===== src/rtl/cpu_run_pkg.sv =====
// Shared types for the CPU run controller.
//   run_state_e : sequencer states
//   CAUSE_*     : bit positions inside the one-hot end-of-run cause vector
package cpu_run_pkg;

  typedef enum logic [1:0] {
    S_IDLE = 2'd0,
    S_HOLD = 2'd1,
    S_RUN  = 2'd2,
    S_END  = 2'd3
  } run_state_e;

  localparam int CAUSE_W       = 4;
  localparam int CAUSE_DONE    = 0;
  localparam int CAUSE_ABORT   = 1;
  localparam int CAUSE_TIMEOUT = 2;
  localparam int CAUSE_HANG    = 3;

endpackage


===== src/rtl/run_wdog.sv =====
// Per-core retire watchdog.
//   clkb   : clock
//   rst    : synchronous active-low reset
//   clr    : clear the idle counter (core not running or halted)
//   en     : count this cycle (controller in RUN)
//   retire : instruction retired this cycle; clears the counter
//   fire   : WDOG_CYCLES consecutive non-retiring cycles reached (combinational)
module run_wdog #(
  parameter int WDOG_CYCLES = 16
) (
  input  logic clkb,
  input  logic rst,
  input  logic clr,
  input  logic en,
  input  logic retire,
  output logic fire
);

  localparam int CW = (WDOG_CYCLES < 1) ? 1 : $clog2(WDOG_CYCLES + 1);
  localparam logic [CW-1:0] LAST = CW'((WDOG_CYCLES == 0) ? 0 : WDOG_CYCLES - 1);

  logic [CW-1:0] cnt_q, cnt_d;

  always_comb begin
    cnt_d = cnt_q;
    if (clr || retire)
      cnt_d = '0;
    else if (en && cnt_q != LAST)
      cnt_d = cnt_q + CW'(1);
  end

  always_ff @(posedge clkb) begin
    if (!rst) cnt_q <= '0;
    else      cnt_q <= cnt_d;
  end

  // The cycle that would be the WDOG_CYCLES-th idle one fires the watchdog.
  assign fire = (WDOG_CYCLES != 0) && en && !clr && !retire && (cnt_q == LAST);

endmodule


===== src/rtl/cpu_run_ctrl.sv =====
// Run sequencer for CPU simulation / FPGA bring-up.
// Holds the cores in reset, releases them, and ends the run on all-halted,
// abort, cycle timeout or per-core hang, latching a one-hot cause.
//   clkb, rst   : clock, synchronous active-low reset
//   start       : launch / re-arm (IDLE and END only)
//   abort       : operator stop (HOLD and RUN only)
//   halt_i      : per-core halt level
//   retire_i    : per-core instruction-retired pulse
//   core_rst    : active-high reset to the cores
//   running     : state == RUN
//   sim_end     : state == END
//   cause       : sticky one-hot {hang, timeout, abort, done}
//   halted_mask : per-core halt seen in RUN
//   hang_mask   : cores whose watchdog ended the run
//   cycle_cnt   : RUN cycles elapsed (saturating)
module cpu_run_ctrl #(
  parameter int NUM_CORES    = 1,
  parameter int CNT_W        = 32,
  parameter int RESET_CYCLES = 4,
  parameter int MAX_CYCLES   = 20,
  parameter int WDOG_CYCLES  = 16
) (
  input  logic                 clkb,
  input  logic                 rst,
  input  logic                 start,
  input  logic                 abort,
  input  logic [NUM_CORES-1:0] halt_i,
  input  logic [NUM_CORES-1:0] retire_i,
  output logic [NUM_CORES-1:0] core_rst,
  output logic                 running,
  output logic                 sim_end,
  output logic [3:0]           cause,
  output logic [NUM_CORES-1:0] halted_mask,
  output logic [NUM_CORES-1:0] hang_mask,
  output logic [CNT_W-1:0]     cycle_cnt
);
  import cpu_run_pkg::*;

  localparam int HW = (RESET_CYCLES < 2) ? 1 : $clog2(RESET_CYCLES);
  localparam logic [HW-1:0]    HOLD_LAST = HW'(RESET_CYCLES - 1);
  localparam logic [CNT_W-1:0] TO_LAST   = CNT_W'((MAX_CYCLES == 0) ? 0 : MAX_CYCLES - 1);
  localparam logic [CNT_W-1:0] CNT_MAX   = '1;

  run_state_e           state_q, state_d;
  logic [HW-1:0]        hold_q, hold_d;
  logic [CNT_W-1:0]     cnt_q, cnt_d;
  logic [CAUSE_W-1:0]   cause_q, cause_d;
  logic [NUM_CORES-1:0] halted_q, halted_d;
  logic [NUM_CORES-1:0] hang_q, hang_d;

  logic                 in_run;
  logic [NUM_CORES-1:0] wdog_clr, wdog_fire;
  logic                 all_halted, timeout, arm;

  assign in_run     = (state_q == S_RUN);
  // A halted core is not expected to retire, so its watchdog is held clear.
  assign wdog_clr   = ~{NUM_CORES{in_run}} | halted_q | halt_i;
  assign all_halted = &(halted_q | halt_i);
  assign timeout    = (MAX_CYCLES != 0) && (cnt_q == TO_LAST);

  for (genvar i = 0; i < NUM_CORES; i++) begin : g_wdog
    run_wdog #(.WDOG_CYCLES(WDOG_CYCLES)) u_wdog (
      .clkb   (clkb),
      .rst    (rst),
      .clr    (wdog_clr[i]),
      .en     (in_run),
      .retire (retire_i[i]),
      .fire   (wdog_fire[i])
    );
  end

  always_comb begin
    state_d  = state_q;
    hold_d   = hold_q;
    cnt_d    = cnt_q;
    cause_d  = cause_q;
    halted_d = halted_q;
    hang_d   = hang_q;
    arm      = 1'b0;

    case (state_q)
      S_IDLE: arm = start;
      S_HOLD: begin
        if (abort) begin
          state_d              = S_END;
          cause_d[CAUSE_ABORT] = 1'b1;
        end else if (hold_q == HOLD_LAST) begin
          state_d = S_RUN;
        end else begin
          hold_d = hold_q + HW'(1);
        end
      end
      S_RUN: begin
        // The terminating cycle is counted too.
        cnt_d    = (cnt_q == CNT_MAX) ? cnt_q : cnt_q + CNT_W'(1);
        halted_d = halted_q | halt_i;
        if (all_halted) begin
          state_d             = S_END;
          cause_d[CAUSE_DONE] = 1'b1;
        end else if (abort) begin
          state_d              = S_END;
          cause_d[CAUSE_ABORT] = 1'b1;
        end else if (timeout) begin
          state_d                = S_END;
          cause_d[CAUSE_TIMEOUT] = 1'b1;
        end else if (|wdog_fire) begin
          state_d             = S_END;
          cause_d[CAUSE_HANG] = 1'b1;
          hang_d              = wdog_fire;
        end
      end
      S_END:   arm = start;
      default: state_d = S_IDLE;
    endcase

    // Entering HOLD starts a fresh run; cause is cleared so END sets exactly one bit.
    if (arm) begin
      state_d  = S_HOLD;
      hold_d   = '0;
      cnt_d    = '0;
      cause_d  = '0;
      halted_d = '0;
      hang_d   = '0;
    end
  end

  always_ff @(posedge clkb) begin
    if (!rst) begin
      state_q  <= S_IDLE;
      hold_q   <= '0;
      cnt_q    <= '0;
      cause_q  <= '0;
      halted_q <= '0;
      hang_q   <= '0;
    end else begin
      state_q  <= state_d;
      hold_q   <= hold_d;
      cnt_q    <= cnt_d;
      cause_q  <= cause_d;
      halted_q <= halted_d;
      hang_q   <= hang_d;
    end
  end

  // Cores stay out of reset in END so their state can be inspected.
  assign core_rst    = {NUM_CORES{(state_q == S_IDLE) || (state_q == S_HOLD)}};
  assign running     = in_run;
  assign sim_end     = (state_q == S_END);
  assign cause       = cause_q;
  assign halted_mask = halted_q;
  assign hang_mask   = hang_q;
  assign cycle_cnt   = cnt_q;

endmodule


===== config.mk =====
export PLATFORM = asap7
export DESIGN_NAME = cpu_run_ctrl
export DESIGN_NICKNAME = d
export VERILOG_FILES = /design/src/rtl/cpu_run_pkg.sv /design/src/rtl/run_wdog.sv /design/src/rtl/cpu_run_ctrl.sv
export SDC_FILE = /design/constraint.sdc
export NUM_CORES = 1
export LEC_CHECK = 0
export ABC_AREA = 0
export BUFFER_PORTS_ARGS = -buffer_cell BUFx2_ASAP7_75t_R
export CAP_MARGIN = 20
export CORE_MARGIN = 2
export CORE_UTILIZATION = 40
export CORNER = BC
export DETAILED_ROUTE_END_ITERATION = 10
export GPL_ROUTABILITY_DRIVEN = 1
export SYNTH_ARGS = -nofsm -noshare
export SYNTH_HDL_FRONTEND = slang
export SYNTH_HIERARCHICAL = 1
export SYNTH_MINIMUM_KEEP_SIZE = 0
export SYNTH_SLANG_ARGS = --single-unit

===== constraint.sdc =====
# times in ps, capacitances in fF
create_clock -name clkb -period 515 [get_ports clkb]
set_clock_uncertainty 10 [all_clocks]
set_input_delay 51.5 -clock clkb [delete_from_list [all_inputs] [get_ports clkb]]
set_output_delay 51.5 -clock clkb [all_outputs]
set_load 1 [all_outputs]

==> results of run 1 <==
## final timing paths
check                                   from            end  slack, ps  depth (start not counted)
worst min-delay path                   abort       cause[2]         19                          3
worst min register to register      cause[2]       cause[2]         28                          1
worst max-delay path            cycle_cnt[3]  cycle_cnt[13]        194                          6
worst max register to register  cycle_cnt[3]  cycle_cnt[13]        194                          6
## through the flow
step / power [mW] / hold slack, ps / util / setup slack [ps] / cells
after floorplan: 0.155 / 25.3 / - / 259 / 277
after detailed placement: 0.158 / 26.5 / 0.473 / 197 / 377
final: 0.230 / 19.2 / 0.483 / 194 / 385
after global routing: 0.236 / 17.4 / 0.483 / 185 / 385
after CTS: 0.231 / 18.5 / 0.483 / 197 / 385
after global placement: 0.157 / 26.1 / 0.471 / 200 / 376
## kinds of logic after synthesis
family / synth area share
compound gates: 0.231
simple gates: 0.264
flops: 0.394
buf+inv: 0.0971
xor+xnor: 0.0141
## critical path, stage by stage (launching register included)
cell,delay (ps)
DFFHQNx1,52
OR5x1,63
OR4x1,41
OR3x1,29
OAI21x1,56
OR5x1,38
AND3x1,19
## layer usage
metal	global-route usage	vias up
M4	0.0203	30
M7	0	-
M2	0.111	1345
M3	0.0876	112
M6	0	0
M5	0.0148	0
M1	-	1038
## cells in the mapped netlist
master and count:
OA211x2 20, OR2x2 10, AOI21x1 9, AND3x1 11, AOI221x1 1, OR5x1 4
OR4x1 11, AOI211x1 2, DFFHQNx1 46, BUFx6f 1, OR3x2 1, BUFx4f 1
NOR3x1 3, BUFx3 1, AND2x2 6, INVx1 51, AND5x1 4, NAND2x1 8
XNOR2x2 3, BUFx2 10, NOR2x1 10, OA21x2 9, AO21x1 13, AND4x1 7
OAI21x1 16, OR4x2 2, OR3x1 17
## cell type report
class,instances,area (um2),area share
Clock buffer,8,0.787,0.0201
Timing Repair Buffer,47,3.56,0.0906
Inverter,51,2.23,0.0568
Tap cell,66,1.92,0.0490
Multi-Input combinational cell,167,17.4,0.442
Sequential cell,46,13.4,0.342
## registers in the layout (all words and copies together) (netlist names)
register             flops
cycle_cnt               32
g_wdog.u_wdog/cnt_q      5
cause                    4
hold_q                   2
state_q                  2
halted_mask              1
## report_power, final
part | internal, mW | total, mW | switching [mW] | leakage (nW)
sequential | 0.135 | 0.137 | 0.00128 | 7.58
clock | 0.0335 | 0.0772 | 0.0437 | 0.576
combinational | 0.00632 | 0.0158 | 0.00948 | 15.7
==> impl_metrics.toml, run 1 <==
[clock_network]
cts-htree-levels = 2
cts_resized = 0
cts_hold_buf = 0
cts_buffers = 5
post-cts-setup-buffers = 0
clock_sinks = 46
clock_latency_ps = 41
clk_pin_slew_ps = 31
tritoncts = "built"
cts_buffer_depth = 2
cts_root_buffer = "BUFx2"

[setup_path]
cp-start-kind = "flop"
critical_path_class = "reg2reg"
required_ps = 538
endpoint_kind = "flop"
critPathMaxFanout = 21
arrival_ps = 343

[drt]
final_antenna_net_count = 0
firstDrtPassIters = 4
wl_m2_um = 302
via_count = 2525
drt_iter0_drc = 58
drc = 0
wl_m4_um = 57
wire_per_inst_um = 1.80
vias_per_cell = 6.56
route.m3.wl_um = 309
dr.max_layer_used = "M5"
drt_wl_total_um = 694

[status]
status = "finished, final reports clean"

[die]
num_rows = 33
core_area_um2 = 81.3
die_x_um = 13.2
ios = 47
die-area_um2 = 175
initial_core_util = 0.419
die_h_um = 13.2

[final_layout]
mostFrequentLayoutCell = "BUFx2"
antenna_cells = 0
areaGrowthSynthToFinish_pct = 15.2
design_area_um2 = 39.3
layout_common_cells = "BUFx2 (52), INVx1 (51), DFFHQNx1 (46), OA211x2 (20), OR3x1 (17)"
n_fill_cell = 462
nNetsFinal = 324
final_layout_size_suffix_gt1_frac = 0.332

[timing]
worstMarginPinSlew_ps = 123
max_slew_margin = 0.617
slew_viol_final = 0
hold_viol_final = 0
finalSetupViolCount = 0
final.period_utilization = 0.623
fin_crit_ps = 321
max_freq_mhz = 3120
fin_setup_tns_ps = 0
rsz0062_at_grt = "no"

[logic_synthesis]
ys_seq_elements = 46
synth_top_area_frac = 0.394
ys_top_cells_by_area = "DFFHQNx1 (39%), OA211x2 (6.8%), INVx1 (6.5%)"
yosys.area.top_type = "DFFHQNx1"
syn_avg_cell_area_um2 = 0.123
syn_area_um2 = 34.1
syn_nets = 283
synth.distinct_cells = 27
synthCells = 277
synth_warnings = 33
ys_seq_area_frac = 0.394

[placement]
hpwl_um = 542
gp_congestion = 0.504
io_buffers = 46
placed_cell_area_um2 = 38.5

[grt]
grt_pass1_vias = 2307
grtUsageTotal = 0.0478
grt_pass1_wl_um = 1120
grt_max_degree = 22
grt_overflow = 0

[power]
p_leak_nw = 23.8
max-vdd-ir-drop_v = 0.00128
p_per_area_nw_per_um2 = 5850

[worst_hold_path]
hold_class = "in2reg"

[job]
cap_violations = 0
Power figures use the tool's default switching activity.
==> run 2: changes to the inputs <==
Clock period 515 ps to 276 ps, I/O delays scaled along.
==> impl_metrics.toml, run 2 (same netlist as run 1, synthesis figures left out) <==
[status]
status = "finished, final reports clean"

[timing]
rsz0062_at_grt = "no"
fin_ws_ps = 13.5
fin_setup_tns_ps = 0
hold_viol_final = 0
fin_crit_ps = 263
slew_viol_final = 0
finalSetupViolCount = 0
worstMarginPinSlew_ps = 85.5
max_freq_mhz = 3810
hold_ws_ps = 2.58
final.period_utilization = 0.951
max_slew_margin = 0.733

[setup_path]
r2r_start = "cycle_cnt[8]"
required_ps = 299
crit_path_end = "cycle_cnt[27]"
cp-startpoint = "cycle_cnt[8]"
arrival_ps = 286
endpoint_kind = "flop"
cp-start-kind = "flop"
critPathMaxFanout = 8
critical_path_class = "reg2reg"
r2r_cells = 6
r2r_slack_ps = 13
reg2reg_to = "cycle_cnt[27]"

[power]
finalPower_mw = 0.430
p_leak_nw = 26.2
p_per_area_nw_per_um2 = 10600
max-vdd-ir-drop_v = 0.00227

[die]
die-area_um2 = 175
die_h_um = 13.2
ios = 47
initial_core_util = 0.419
core_area_um2 = 81.3
die_x_um = 13.2
num_rows = 33

[drt]
drt_iter0_drc = 40
wl_m4_um = 50
wl_m2_um = 316
route.m3.wl_um = 337
final_antenna_net_count = 0
firstDrtPassIters = 4
via_count = 2540
drt_wl_total_um = 727
drc = 0
vias_per_cell = 6.32
wire_per_inst_um = 1.81
dr.max_layer_used = "M5"

[grt]
grt_pass1_vias = 2401
grt_max_degree = 30
grt_pass1_wl_um = 1160
grt_overflow = 0
grtUsageTotal = 0.0491

[placement]
dp.cells = 392
place_ws_ps = 14.2
io_buffers = 46
hpwl_um = 565
gp_congestion = 0.511
placed_cell_area_um2 = 39.7

[clock_network]
clock_latency_ps = 42
tritoncts = "built"
cts-htree-levels = 2
cts_root_buffer = "BUFx2"
cts_buffer_depth = 2
clk_pin_slew_ps = 30
cts_buffers = 5
clock_sinks = 46
post-cts-setup-buffers = 0

[worst_hold_path]
hold_class = "in2reg"

[final_layout]
utilization = 0.500
nNetsFinal = 341
areaGrowthSynthToFinish_pct = 19.3
mostFrequentLayoutCell = "BUFx2"
largest_register_ff_count = 32
design_area_um2 = 40.7
final_layout_size_suffix_gt1_frac = 0.366
layout_common_cells = "BUFx2 (54), INVx1 (51), DFFHQNx1 (46), OA211x2 (20), OR3x1 (17)"
antenna_cells = 0
n_fill_cell = 469
instances_no_fill = 402

[job]
cap_violations = 0
run 2: changes by cell type in the layout (fill, tap and decap cells not counted), sizes merged:
cell,change
BUF,+17
run 2: timing repair:
action                                  4_1_cts  5_1_grt
endpoints found under the setup margin        0        0
hold buffers                                  1        1
gates resized for setup                       0        0
endpoints found under the hold margin         2        1
run 2: critical path, cell delays in order, from the launching register on:
cell,delay [ps]
DFFHQNx1,48
OR4x1,38
OR4x2,43
OR4x1,37
OR3x1,42
OAI21x1,13
OA211x2,21
run 2: worst min-delay path by stage:
stage                         from          end  cells past startpoint
after detailed placement  cause[2]     cause[2]                      1
after global routing        halt_i  halted_mask                      3
after global placement    cause[2]     cause[2]                      1
final                       halt_i  halted_mask                      3
after floorplan              abort     cause[2]                      2
after CTS                      rst   state_q[0]                      2
run 2: power breakdown:
part	switching, mW	internal [mW]
Sequential	0.00227	0.252
Combinational	0.0184	0.0122
Clock	0.0822	0.0625
run 2: cell type report:
cell class	instances	area, um2	area share
multi-input cells	167	17.4	0.427
flip-flops and latches	46	13.4	0.330
repair buffers	64	4.96	0.122
inverters	51	2.23	0.0549
well taps	66	1.92	0.0473
clock buffers	8	0.787	0.0194
run 2: routing by layer:
metal | vias up | GRT usage
M6 | 0 | 0
M1 | 1072 | -
M3 | 100 | 0.0930
M2 | 1342 | 0.115
M7 | - | 0
M5 | 0 | 0.0128
M4 | 26 | 0.0180
==> run 3: changes to the inputs <==
==> constraint.sdc (replaced) <==
# times in ps, capacitances in fF
create_clock -name clkb -period 276 [get_ports clkb]
set_clock_uncertainty 10 [all_clocks]
set_input_delay 13.8 -clock clkb [delete_from_list [all_inputs] [get_ports clkb]]
set_output_delay 13.8 -clock clkb [all_outputs]
set_load 1 [all_outputs]
==> impl_metrics.toml, run 3 (same netlist as run 1, synthesis figures left out) <==
[final_layout]
utilization = 0.505
antenna_cells = 0
layout_common_cells = "BUFx2 (59), INVx1 (51), DFFHQNx1 (46), OA211x2 (20), OR3x1 (17)"
areaGrowthSynthToFinish_pct = 20.4
largest_register_ff_count = 32
n_fill_cell = 468
final_layout_size_suffix_gt1_frac = 0.375
seqCellArea_um2 = 13.4
multiInputGateArea_um2 = 17.4
mostFrequentLayoutCell = "BUFx2"
nNetsFinal = 346

[die]
num_rows = 33
ios = 47
die_h_um = 13.2
core_area_um2 = 81.3
die_x_um = 13.2
die-area_um2 = 175
initial_core_util = 0.419

[clock_network]
post-cts-setup-buffers = 0
clock_sinks = 46
cts_root_buffer = "BUFx2"
clk_pin_slew_ps = 30
cts_buffer_depth = 2
cts_resized = 0
cts_buffers = 5
tritoncts = "built"
cts-htree-levels = 2
clock_latency_ps = 41

[power]
max-vdd-ir-drop_v = 0.00228
switching_share = 0.239
finalPower_mw = 0.431
comb_power_share = 0.075
power_switching_mw = 0.103
p_per_area_nw_per_um2 = 10500
p_leak_nw = 26.4
seq_power_share = 0.590
p_int_mw = 0.328
p_clk_frac = 0.335

[timing]
max_freq_mhz = 3810
hold_viol_final = 0
fin_ws_ps = 13.6
max_slew_margin = 0.732
worstMarginPinSlew_ps = 85.7
fin_crit_ps = 262
final.period_utilization = 0.951
rsz0062_at_grt = "no"
slew_viol_final = 0
fin_setup_tns_ps = 0
hold_ws_ps = 1.76
finalSetupViolCount = 0

[drt]
final_antenna_net_count = 0
vias_per_cell = 6.32
wire_per_inst_um = 1.81
drt_wl_total_um = 735
drc = 0
firstDrtPassIters = 4
drt_iter0_drc = 45
via_count = 2572

[grt]
grtUsageTotal = 0.0495
grt_pass1_wl_um = 1180
grt_pass1_vias = 2427
grt_overflow = 0
grt_max_degree = 30

[setup_path]
critical_path_class = "reg2reg"
critPathMaxFanout = 8
endpoint_kind = "flop"
cp-start-kind = "flop"
required_ps = 299
arrival_ps = 286

[job]
cap_violations = 0

[placement]
io_buffers = 46
gp_congestion = 0.511
place_ws_ps = 14.2
hpwl_um = 565

[worst_hold_path]
hold_class = "in2reg"

[status]
status = "finished, final reports clean"
-- run 3: cell count changes in the layout (fill, tap and decap cells not counted), sizes merged --
cell,before,now
BUF,72,77
-- run 3: metrics by stage --
stage	area, um2	std cells
final	41.0	407
after global routing	41.0	407
after CTS	41.0	407
after detailed placement	39.7	392
after global placement	39.7	392
after floorplan	34.1	277
-- run 3: power groups by stage --
stage               sequential (mW)  clock (mW)  combinational, mW
floorplan                     0.265           0             0.0238
detailed placement            0.265           0             0.0304
finish                        0.255       0.144             0.0322
global placement              0.265           0             0.0301
CTS                           0.255       0.147             0.0327
global route                  0.255       0.154             0.0341
-- run 3: routing by layer --
metal,share of wire,track usage,routed length (um),vias to the layer above
M5,0.031,0.0128,23,0
M7,0,0,0,-
M6,0,0,0,0
M2,0.43,0.116,314,1357
M3,0.47,0.0940,342,107
M1,-,-,-,1082
M4,0.075,0.0185,55,26
-- run 3: path summary, 6_finish.rpt --
check,start,endpoint,slack [ps],depth (start not counted)
min,abort,cause[1],2,5
max,cycle_cnt[8],cycle_cnt[27],14,6
max reg2reg,cycle_cnt[8],cycle_cnt[27],14,6
min reg2reg,cause[3],cause[3],28,1
-- run 3: repair_timing --
| item | in CTS | in global routing |
|---|---|---|
| hold endpoints to repair | 9 | 0 |
| endpoints found under the setup margin | 0 | 0 |
| hold buffers | 7 | 0 |
-- run 3: area by class of cell --
cell class / count / share of cell area
Clock buffer: 8 / 0.0192
Inverter: 51 / 0.0544
Multi-Input combinational cell: 167 / 0.423
Sequential cell: 46 / 0.327
Tap cell: 66 / 0.0469
Timing Repair Buffer: 69 / 0.130
-- run 3: worst max-delay path, stage by stage, from the launching register on --
cell and delay (ps):
DFFHQNx1 48, OR4x1 38, OR4x2 43, OR4x1 37
OR3x1 42, OAI21x1 13, OA211x2 21
